### src/rtl/ts_pkg.sv
// Shared constants, symbol-index type and FSM state encoding for the ts_os_gen training-set generator.
package ts_pkg;
    localparam logic [7:0] COM    = 8'hBC;
    localparam logic [7:0] PAD    = 8'hF7;
    localparam logic [7:0] SKP    = 8'h1C;
    localparam logic [7:0] TS1_ID = 8'h4A;
    localparam logic [7:0] TS2_ID = 8'h45;

    typedef logic [3:0] sym_idx_t;

    localparam sym_idx_t SYM_LAST = 4'd15;
    localparam sym_idx_t SKP_LAST = 4'd3;

    typedef enum logic [1:0] {
        ST_IDLE,
        ST_SEND,
        ST_SKP,
        ST_DONE
    } state_t;
endpackage

### src/rtl/ts_lane_sym.sv
// Per-lane symbol mux: maps symbol index plus captured training-set fields to one lane's data byte and K flag.
module ts_lane_sym
    import ts_pkg::*;
(
    input  logic [3:0] idx,
    input  logic       skp_os,
    input  logic       ts_type,
    input  logic [7:0] link_num,
    input  logic       link_pad,
    input  logic       lane_pad,
    input  logic [7:0] lane_id,
    input  logic [7:0] n_fts,
    input  logic [7:0] rate_id,
    input  logic [7:0] train_ctl,
    output logic [7:0] data,
    output logic       k
);
    always_comb begin
        data = ts_type ? TS2_ID : TS1_ID;
        k    = 1'b0;
        if (skp_os) begin
            data = (idx == 4'd0) ? COM : SKP;
            k    = 1'b1;
        end else begin
            case (idx)
                4'd0: begin
                    data = COM;
                    k    = 1'b1;
                end
                4'd1: begin
                    data = link_pad ? PAD : link_num;
                    k    = link_pad;
                end
                4'd2: begin
                    data = lane_pad ? PAD : lane_id;
                    k    = lane_pad;
                end
                4'd3:    data = n_fts;
                4'd4:    data = rate_id;
                4'd5:    data = train_ctl;
                default: ;
            endcase
        end
    end
endmodule

### src/rtl/ts_os_gen.sv
// Multi-lane PCIe TS1/TS2 ordered-set generator with start/busy/done control and valid/ready symbol output.
// Optional SKP ordered-set insertion is enabled by defining TS_OS_GEN_SKP_EN.
module ts_os_gen
    import ts_pkg::*;
#(
    parameter int LANE_NUM     = 4,
    parameter int CNT_W        = 16,
    parameter int SKP_INTERVAL = 32
) (
    input  logic                  clk,
    input  logic                  rst,
    input  logic                  ts_start,
    input  logic                  ts_type,
    input  logic [CNT_W-1:0]      ts_count,
    input  logic                  ts_stop,
    input  logic [7:0]            link_num,
    input  logic                  link_pad,
    input  logic                  lane_pad,
    input  logic                  lane_rev,
    input  logic [7:0]            n_fts,
    input  logic [7:0]            rate_id,
    input  logic [7:0]            train_ctl,
    output logic                  ts_busy,
    output logic                  ts_done,
    output logic                  sym_valid,
    input  logic                  sym_ready,
    output logic [LANE_NUM*8-1:0] sym_data,
    output logic [LANE_NUM-1:0]   sym_k,
    output logic                  sym_sos
);
    state_t           state, state_nx;
    sym_idx_t         idx;
    logic [CNT_W-1:0] os_cnt;
    logic [CNT_W-1:0] os_cnt_inc;
    logic             stop_q;
    logic             accept, fire, os_end, last_os;

    logic             type_q, link_pad_q, lane_pad_q, lane_rev_q;
    logic [CNT_W-1:0] count_q;
    logic [7:0]       link_q, nfts_q, rate_q, ctl_q;

    assign accept     = (state == ST_IDLE) && ts_start;
    assign sym_valid  = (state == ST_SEND) || (state == ST_SKP);
    assign ts_busy    = (state != ST_IDLE);
    assign ts_done    = (state == ST_DONE);
    assign sym_sos    = sym_valid && (idx == 4'd0);
    assign fire       = sym_valid && sym_ready;
    assign os_end     = fire && (state == ST_SEND) && (idx == SYM_LAST);
    // Continuous mode relies on the saturating increment never wrapping back to a small count.
    assign os_cnt_inc = (os_cnt == '1) ? os_cnt : os_cnt + 1'b1;
    assign last_os    = stop_q || ts_stop || ((count_q != '0) && (os_cnt_inc == count_q));

`ifdef TS_OS_GEN_SKP_EN
    logic [CNT_W-1:0] skp_cnt;
    logic             end_q;
    logic             skp_due;

    assign skp_due = ((skp_cnt + 1'b1) == CNT_W'(SKP_INTERVAL));

    always_ff @(posedge clk or posedge rst) begin
        if (rst) begin
            skp_cnt <= '0;
            end_q   <= 1'b0;
        end else if (accept) begin
            skp_cnt <= '0;
            end_q   <= 1'b0;
        end else if (os_end) begin
            skp_cnt <= skp_due ? '0 : skp_cnt + 1'b1;
            end_q   <= last_os;
        end
    end
`endif

    always_comb begin
        state_nx = state;
        case (state)
            ST_IDLE: if (ts_start) state_nx = ST_SEND;
            ST_SEND: begin
                if (os_end) begin
`ifdef TS_OS_GEN_SKP_EN
                    if (skp_due)      state_nx = ST_SKP;
                    else if (last_os) state_nx = ST_DONE;
`else
                    if (last_os) state_nx = ST_DONE;
`endif
                end
            end
`ifdef TS_OS_GEN_SKP_EN
            ST_SKP:  if (fire && idx == SKP_LAST) state_nx = end_q ? ST_DONE : ST_SEND;
`endif
            ST_DONE: state_nx = ST_IDLE;
            default: state_nx = ST_IDLE;
        endcase
    end

    always_ff @(posedge clk or posedge rst) begin
        if (rst) begin
            state  <= ST_IDLE;
            idx    <= '0;
            os_cnt <= '0;
            stop_q <= 1'b0;
        end else begin
            state <= state_nx;
            if (accept) begin
                idx    <= '0;
                os_cnt <= '0;
                stop_q <= 1'b0;
            end else begin
                if (sym_valid && ts_stop) stop_q <= 1'b1;
                if (fire) idx <= (state == ST_SKP && idx == SKP_LAST) ? '0 : idx + 1'b1;
                if (os_end) os_cnt <= os_cnt_inc;
            end
        end
    end

    // Run configuration is frozen at accept so mid-run input changes cannot corrupt a set.
    always_ff @(posedge clk) begin
        if (accept) begin
            type_q     <= ts_type;
            count_q    <= ts_count;
            link_q     <= link_num;
            link_pad_q <= link_pad;
            lane_pad_q <= lane_pad;
            lane_rev_q <= lane_rev;
            nfts_q     <= n_fts;
            rate_q     <= rate_id;
            ctl_q      <= train_ctl;
        end
    end

    for (genvar i = 0; i < LANE_NUM; i++) begin : g_lane
        localparam logic [7:0] FWD_ID = 8'(i);
        localparam logic [7:0] REV_ID = 8'(LANE_NUM - 1 - i);
        logic [7:0] lane_data;
        logic       lane_k;

        ts_lane_sym u_sym (
            .idx       (idx),
            .skp_os    (state == ST_SKP),
            .ts_type   (type_q),
            .link_num  (link_q),
            .link_pad  (link_pad_q),
            .lane_pad  (lane_pad_q),
            .lane_id   (lane_rev_q ? REV_ID : FWD_ID),
            .n_fts     (nfts_q),
            .rate_id   (rate_q),
            .train_ctl (ctl_q),
            .data      (lane_data),
            .k         (lane_k)
        );

        assign sym_data[8*i +: 8] = sym_valid ? lane_data : 8'h00;
        assign sym_k[i]           = sym_valid && lane_k;
    end
endmodule

### config.mk
export PLATFORM = ihp-sg13g2
export DESIGN_NAME = ts_os_gen
export DESIGN_NICKNAME = d
export VERILOG_FILES = /design/src/rtl/ts_pkg.sv /design/src/rtl/ts_lane_sym.sv /design/src/rtl/ts_os_gen.sv
export SDC_FILE = /design/constraint.sdc
export NUM_CORES = 1
export LEC_CHECK = 0
export BUFFER_PORTS_ARGS = -buffer_cell sg13g2_buf_2
export CORE_MARGIN = 24
export CORE_UTILIZATION = 45
export CTS_CLUSTER_SIZE = 6
export DETAILED_ROUTE_END_ITERATION = 8
export PLACE_DENSITY = 0.74
export SYNTH_ARGS = -nofsm -noshare
export SYNTH_HDL_FRONTEND = slang
export SYNTH_HIERARCHICAL = 1
export SYNTH_SLANG_ARGS = --single-unit
export TNS_END_PERCENT = 100
### constraint.sdc
create_clock -name clk -period 1.8 [get_ports clk]
set_input_delay 0.36 -clock clk [delete_from_list [all_inputs] [get_ports clk]]
set_output_delay 0.36 -clock clk [all_outputs]
set_load 0.005 [all_outputs]
**Yosys cells after proc, flatten, opt, wreduce, memory -nomap -nowiden**

Index checks and enable logic that the tools add are counted.

- Flip-flop bits (word level): 75
- Bits of input ports: 57
- Output and inout bits: 40
- Word-level logic and storage cells: 86

- Add/sub/neg operators: 2
- Equal/unequal tests: 14
- Multiplexer cells: 37
- Reduce and logical (&&, ||, !) cells: 20

Operators by type and width:

| cell | count |
|---|---|
| $pmux 8 s6 | 4 |
| $mux 8 | 14 |
| $mux 16 | 3 |
| $add 16x1->16 const B | 1 |
| $eq 16x16->1 | 1 |
| $eq 16x16->1 const B | 1 |
| $mux 4 | 4 |
| $reduce_bool 16->1 | 1 |
| $mux 2 | 7 |
| $logic_and 1x1->1 | 9 |
| $eq 4x2->1 const B | 2 |
| $eq 4x3->1 const B | 2 |
| $reduce_bool 2->1 | 4 |
| $ne 2x2->1 const B | 3 |
| $add 4x1->4 const B | 1 |
| $eq 2x2->1 const B | 2 |
| $eq 4x1->1 const B | 1 |
| $eq 4x4->1 const B | 1 |
| $logic_not 4->1 | 1 |
| $pmux 2 s2 | 1 |
| $logic_or 1x1->1 | 3 |
| $mux 1 | 3 |
| $pmux 1 s3 | 1 |
| $reduce_and 3->1 | 1 |
| 2 further kinds | 2 |

**Longest topological paths before layout**

Gate-level depths: netlist of the first run.

- Depth in word-level cells: 8
- Gate-level depth with buffers: 10
- Mapped depth without buffers: 7

**Cells and area by module**

Netlist of the first run, hierarchy kept.

By module, submodules not included:

| module | times used | cells each | area an instance (um^2) | seq. area each (um^2) |
|---|---|---|---|---|
| ts_os_gen | 1 | 420 | 7,359.1 | 3,674.2 |
| ts_lane_sym | 4 | 98 | 1,006.6 | 0.0 |

**Least setup slack after synthesis of the first run**

OpenSTA, ideal clock, no wires.

- Path kind: reg-to-reg
- Start point: register idx[2]
- End point: register state[1]
- Setup time: 0.127 ns
- Data arrival time: 1.656 ns
- Data required time: 1.673 ns
- Path slack: 0.017 ns
- Cell stages (with the launch flop): 8
- Buffers on the path: 0
- Clock period less this slack: 1.783 ns
- Cells stage by stage: dfrbpq_1 inv_1 nor4_2 nand4_1 a221oi_1 nand4_1 or4_1 o21ai_1

- Word-level cells in the longest chain between the ends: 4

Ends and longest elaborated chain:

| element | RTL line | text |
|---|---|---|
| start: declaration | ts_os_gen.sv:32 | `sym_idx_t idx;` |
| start signal: assignment | ts_os_gen.sv:110 | `if (fire) idx <= (state == ST_SKP && idx == SKP_LAST) ? '0 : idx + 1'b1;` |
| $eq 4x4->1 | ts_os_gen.sv:48 | `assign os_end = fire && (state == ST_SEND) && (idx == SYM_LAST);` |
| $logic_and 1x1->1 | ts_os_gen.sv:48 |  |
| $ne 2x2->1 (no source line) | -- |  |
| $reduce_and 3->1 (no source line) | -- |  |
| end signal: assignment | ts_os_gen.sv:103 | `state <= state_nx;` |
| end: declaration | ts_os_gen.sv:31 | `state_t state, state_nx;` |

Every way passes these cells.
A chain may end at the register's enable or synchronous reset.

**Final worst setup path of the first run**

- Start point: register idx[1]
- End point: output port sym_data[26]

- Word-level cells in the longest chain between the ends: 4
- Elaborated cells between the ends (all ways): 9
- Classes of those cells: eq/ne (5); mux (3); reduce/logical (1)

Ends and longest elaborated chain:

| element | RTL line | text |
|---|---|---|
| $eq 4x3->1, or another cell as far along | ts_lane_sym.sv:25 | `case (idx)` |
| $pmux 8 s6 * | ts_lane_sym.sv:25 |  |
| $mux 8 * | ts_lane_sym.sv:21 | `if (skp_os) begin` |
| named net g_lane[3].lane_data[2] | ts_os_gen.sv:134 | `logic [7:0] lane_data;` |
| $mux 8 * | ts_os_gen.sv:152 | `assign sym_data[8*i +: 8] = sym_valid ? lane_data : 8'h00;` |
| end: declaration | ts_os_gen.sv:27 | `output logic [LANE_NUM*8-1:0] sym_data,` |

The timed path passes the listed nets; every way through them passes the cells marked *.

==> results of run 1 <==
[worst register-to-register path: cells and delay by family (launching register included)]
family / cells / stage delay [ps]
simple gates: 5 / 870
flops: 1 / 240
buf+inv: 2 / 210
compound gates: 2 / 210
[cell usage after synthesis (2+ instances only)]
cell,instances
o21ai_1,92
dfrbpq_1,75
mux2_1,58
nand2_1,54
nor2_1,50
and2_1,47
a22oi_1,44
inv_1,43
nor2b_1,36
nor3_1,33
buf_1,31
a21oi_1,30
a221oi_1,28
nand3_1,24
nand4_1,21
nand2b_1,17
or2_1,14
a21o_1,12
nor2b_2,12
buf_2,10
xor2_1,10
buf_4,8
nor2_2,8
and4_1,6
buf_8,5
xnor2_1,5
a21oi_2,4
and2_2,4
buf_16,4
nand2b_2,4
nor3_2,4
nor4_1,4
or4_1,4
nand3b_1,3
and3_1,2
nor4_2,2
[final timing paths]
check	depth (start not counted)	startpoint	slack, ps	end
setup / recovery	8	idx[1]	40	sym_data[26]
max in group asynchronous	3	rst	1110	idx[2]
hold reg to reg	1	state[1]	320	state[0]
setup reg to reg	9	idx[0]	120	state[1]
hold / removal	3	ts_count[10]	220	count_q[10]
min in group asynchronous	2	rst	340	os_cnt[12]
[cells by family after synthesis]
family,Yosys count
AND/OR/NAND/NOR,351
AO/OA/AOI/OAI,210
buffers and inverters,101
flip-flops,75
multiplexers,58
XOR/XNOR,15
other,2
[what timing repair did]
action | CTS | global route
setup buffers | 4 | 31
gates resized for setup | 21 | 79
pin swaps | 3 | 42
setup endpoints to repair | 30 | 32
[per-stage QoR]
| step | worst slack [ps] | TNS, ps | utilization [%] | hold slack, ps | std cells |
|---|---|---|---|---|---|
| floorplan | 16.8 | 0 | - | 293 | 886 |
| finish | 35.6 | 0 | 58.6 | 222 | 1090 |
| CTS | -2.58 | -2.58 | 56.0 | 200 | 1059 |
| global placement | 149 | 0 | 52.5 | 312 | 1033 |
| global route | -78.6 | -681 | 58.6 | 193 | 1090 |
| detailed placement | 152 | 0 | 52.5 | 308 | 1033 |
[final cells by class]
cell class | count | area [um2]
Tie cell | 76 | 552
Clock buffer | 17 | 749
Clock inverter | 5 | 27.2
Fill cell | 1391 | 10200
Inverter | 43 | 238
Sequential cell | 75 | 3690
Multi-Input combinational cell | 634 | 6840
Timing Repair Buffer | 240 | 2330
[flip-flops by register name, summed over array words and instances, names as in the netlist]
name and cells:
nfts_q 8, link_q 8, os_cnt 16, ctl_q 8
stop_q 1, rate_q 8, link_pad_q 1, type_q 1
count_q 16, lane_pad_q 1, idx 4, state 2
lane_rev_q 1
[layer usage]
metal   track usage [%]  up-vias
Metal5                0        -
Metal1                -     3419
Metal4            0.424        2
Metal3             13.6      363
Metal2             23.5     3098
[power by group through the flow]
stage / combinational [mW] / sequential [mW] / clock, mW
floorplan: 3.62 / 3.70 / 0
global placement: 5.06 / 3.90 / 0
detailed placement: 5.12 / 3.92 / 0
CTS: 5.22 / 3.91 / 1.94
global route: 6.40 / 4.01 / 2.01
finish: 5.86 / 3.93 / 1.92
==> qor.csv, run 1 <==
metric,value,unit
switching pwr,4.17,mW
RSZ-0062 raised after global routing,yes,
P_leak,722,nW
Hold Buf Count CTS,0,
"top cells by area, synth","dfrbpq_1, mux2_1, o21ai_1",
Post-synth top flop,dfrbpq_1,
Netlist cell types,40,
Reg power frac,33.5,%
DR vias/cell,6.31,
Rel. slew slack,86.2,%
final setup fails,0,
Area Growth Syn to Fin,26.7,%
post-synthesis mux area share,9.24,%
"Slew Viols, Final",0,
fmax,567,MHz
Worst Clk Skew,7.13,ps
layout cell share with drive strength beyond 1,21.7,%
core area,0.0246,mm2
worst-path maximum fanout,7,
"slowest stage cell, crit path",dfrbpq_2,
max-fanout violation count,1,
clock root buffer,buf_8,
initial core utilization,46.2,%
# DRC,0,
DP Wirelength,23100,um
number of tapcells,0,
Metal3 WL,12300,um
ant diodes,0,
Final ANT Viol Nets,0,
CTS sink count,75,
Sw Ratio,35.6,%
CTS tree,done,
largest family of logic cells by synthesized area,simple AND/OR/NAND/NOR gates,
Worst-path clk slew,30,ps
Hold Fails Final Rpt,0,
Pwr Total,11.7,mW
post-synthesis compound-gate area fraction,19.3,%
cells after synthesis,812,
Worst EP required,1440,ps
"most common cell after layout, fill and taps aside",buf_2,
WL final,29800,um
status,finished with violations,
fin crit share,98.0,%
failing checks,fanout limit,
gr usage total,9.09,%
drt wl/cell,27.3,um
Synth warnings,7,
DIE AREA,0.0429,mm2
clock share of power,16.4,%
uppermost layer routed,Metal5,
Final #Nets,1144,
"Cell Area, Placed",0.0129,mm2
Slew @ Worst Pin,347,ps
sequential share of the synthesized area,32.3,%
Post-Syn Area per Cell,14.0,um2
CP endpoint kind,output pin,
P per Cell Area,812,mW/mm2
CP bufs+invs,3,
Post-Syn Area,0.0114,mm2
CTS Buf Count,17,
WL Metal2,15100,um
initial drt markers,522,
DR vias,6882,
Int Pwr,7.54,mW
most frequent cells in the layout,"buf_2, o21ai_1, buf_1, dfrbpq_1, mux2_1",
die height,207,um
Tmin final,1760,ps
crit-path max cell delay,220,ps
initial antenna violation count,0,
Die Width,207,um
I/O pin total,97,
Metal4 wire length,2360,um
vias in the first global route,6548,
Synth Register Bits,75,
crit path kind,reg -> out,
worst hold path type,in -> reg,
Startpoint Class,flip-flop,
Worst path top cell family by delay,simple AND/OR/NAND/NOR gates,
first-pass GRT wire length,44500,um
max_cap viols,0,
post-route cell area,0.0144,mm2
crit-path cells,buf_4 -> nor2b_2 -> buf_1 -> a22oi_1 -> o21ai_1 -> or2_1 -> and2_1 -> buf_2,
GR Overflow Total,0,
clock buffer depth,2,
site row count,41,
Synth top area share,32.3,%
drt pass-1 iters,5,
WP data arrival,1400,ps
Combinational Power Share,50.1,%
Port Buffers,96,
H-tree depth,4,
post-synth top area cell,dfrbpq_1,
pin count of the biggest net entering global routing,17,
post-synthesis simple-gate area fraction,28.6,%
Worst-Skew Late Latency,300,ps
routability cong.,0.491,
post-synthesis share of cell area spent on xor and xnor gates,1.91,%
Max VDD drop,17.4,mV
(Power assumes the default switching activity.)
==> inputs of run 2 (changes only) <==
--- a/config.mk
+++ b/config.mk
@@ -6,6 +6,7 @@
 export NUM_CORES = 1
 export LEC_CHECK = 0
 export BUFFER_PORTS_ARGS = -buffer_cell sg13g2_buf_2
+export CORE_ASPECT_RATIO = 1.5
 export CORE_MARGIN = 24
 export CORE_UTILIZATION = 45
 export CTS_CLUSTER_SIZE = 6
==> qor.csv, run 2 (same netlist as run 1, synthesis figures left out) <==
metric,value,unit,change
CP bufs+invs,3,,unchanged
max_cap viols,0,,unchanged
Metal3 WL,11700,um,-5.5%
H-tree depth,4,,unchanged
Tmin final,1800,ps,+34.2 ps
fin crit share,99.9,%,+1.9 points
Die Width,178,um,-14%
layout cell share with drive strength beyond 1,21.0,%,-0.68 points
crit-path max cell delay,230,ps,about the same
Slew @ Worst Pin,319,ps,-27.3 ps
"slowest stage cell, crit path",dfrbpq_2,,
failing checks,fanout limit,,
Pwr Total,11.7,mW,+0.36%
DR vias,7075,,+2.8%
final setup fails,0,,unchanged
worst hold path type,in -> reg,,
"most common cell after layout, fill and taps aside",buf_2,,
CP endpoint kind,output pin,,
Worst path top cell family by delay,simple AND/OR/NAND/NOR gates,,
P per Cell Area,817,mW/mm2,+0.67%
WL Metal2,15100,um,+0.36%
drt wl/cell,28.2,um,+3.0%
Max VDD drop,9.59,mV,-45%
DR vias/cell,6.51,,+3.1%
site row count,50,,+22%
I/O pin total,97,,unchanged
setup tns final,0,ps,unchanged
gr usage total,9.33,%,+0.24 points
RSZ-0062 raised after global routing,yes,,
crit-path cells,buf_4 -> nor2_2 -> buf_1 -> o21ai_1 -> o21ai_1 -> a221oi_1 -> nor2_1 -> and2_1 -> buf_2,,
fmax,556,MHz,-1.9%
placed cells,1035,,+0.19%
"Top cell by count, worst path",o21ai_1,,
Hold Buf Count CTS,0,,unchanged
Port Buffers,96,,unchanged
"Slew Viols, Final",0,,unchanged
clock root buffer,buf_8,,
max-fanout violation count,1,,unchanged
WL final,30600,um,+2.7%
# DRC,0,,unchanged
pin count of the biggest net entering global routing,17,,unchanged
"Cell Area, Placed",0.0130,mm2,+0.69%
Hold Fails Final Rpt,0,,unchanged
vias in the first global route,6374,,-2.7%
Post-Layout Cell Count,1087,,-0.28%
initial core utilization,46.5,%,+0.24 points
routability cong.,0.546,,+11%
number of tapcells,0,,unchanged
GR Overflow Total,0,,unchanged
P_leak,712,nW,-1.5%
DP Wirelength,23800,um,+3.4%
WP data arrival,1440,ps,+40 ps
CTS tree,done,,
initial drt markers,696,,+33%
core area,0.0245,mm2,-0.52%
post-route cell area,0.0144,mm2,-0.30%
ant diodes,0,,unchanged
Final #Nets,1141,,-0.26%
CTS Buf Count,17,,unchanged
Worst-Skew Late Latency,300,ps,about the same
die height,243,um,+17%
first-pass GRT wire length,44700,um,+0.45%
Final ANT Viol Nets,0,,unchanged
clock buffer depth,2,,unchanged
Startpoint Class,flip-flop,,
drt pass-1 iters,5,,unchanged
Worst Clk Skew,12.6,ps,+5.50 ps
Metal4 wire length,3780,um,+61%
worst-path maximum fanout,7,,unchanged
Rel. slew slack,87.3,%,+1.1 points
Worst EP required,1440,ps,about the same
CTS sink count,75,,unchanged
Worst-path clk slew,30,ps,about the same
Area Growth Syn to Fin,26.3,%,
DIE AREA,0.0432,mm2,+0.73%
most frequent cells in the layout,"buf_2, o21ai_1, buf_1, dfrbpq_1, mux2_1",,
final core area utilization,58.7,%,+0.13 points
leading registers by flop count,"count_q: 16 flops, os_cnt: 16 flops",,
crit path kind,reg -> out,,
status,finished with violations,,
initial antenna violation count,0,,unchanged
R2R setup slack,190,ps,+70 ps
## run 2: what timing repair did
action,4_1_cts,5_1_grt
resized for setup,29,48
cloned,0,0
endpoints found under the setup margin,34,32
pin swaps,7,28
setup buffers,8,22
## run 2: worst paths after layout
check	startpoint	endpoint	cells past startpoint
min	ts_count[8]	count_q[8]	3
min reg2reg	state[1]	state[0]	1
min in group asynchronous	rst	state[0]	2
max reg2reg	os_cnt[5]	state[1]	8
max	idx[2]	sym_data[22]	9
max in group asynchronous	rst	os_cnt[4]	3
## run 2: metal layers
layer	part of all wire, %	GRT usage (%)
Metal2	49	25.7
Metal3	38	12.5
Metal4	12	0.678
Metal5	0.11	0
## run 2: layout make-up
class	count	area (um2)
multi-input cells	634	6810
clock buffers	17	749
flip-flops and latches	75	3690
clock inverters	5	27.2
repair buffers	237	2320
tie cells	76	552
fillers	1397	10100
inverters	43	236
## run 2: worst register-to-register path: cells and delay by family, from the launching register on
kind	cells	stage delay, ps
flops	1	270
compound gates	2	190
simple gates	5	860
buf+inv	1	160
## run 2: per-stage QoR
| stage | worst slack (ps) | hold WS [ps] |
|---|---|---|
| floorplan | 16.8 | 293 |
| global placement | 134 | 306 |
| detailed placement | 119 | 321 |
| CTS | 0.0790 | 194 |
| global route | -108 | 206 |
| finish | 1.36 | 224 |
## run 2: power by group
| group | total (mW) | switching, mW | internal [mW] |
|---|---|---|---|
| registers | 3.92 | 0.737 | 3.18 |
| clock network | 1.94 | 0.603 | 1.34 |
| logic | 5.89 | 2.91 | 2.98 |
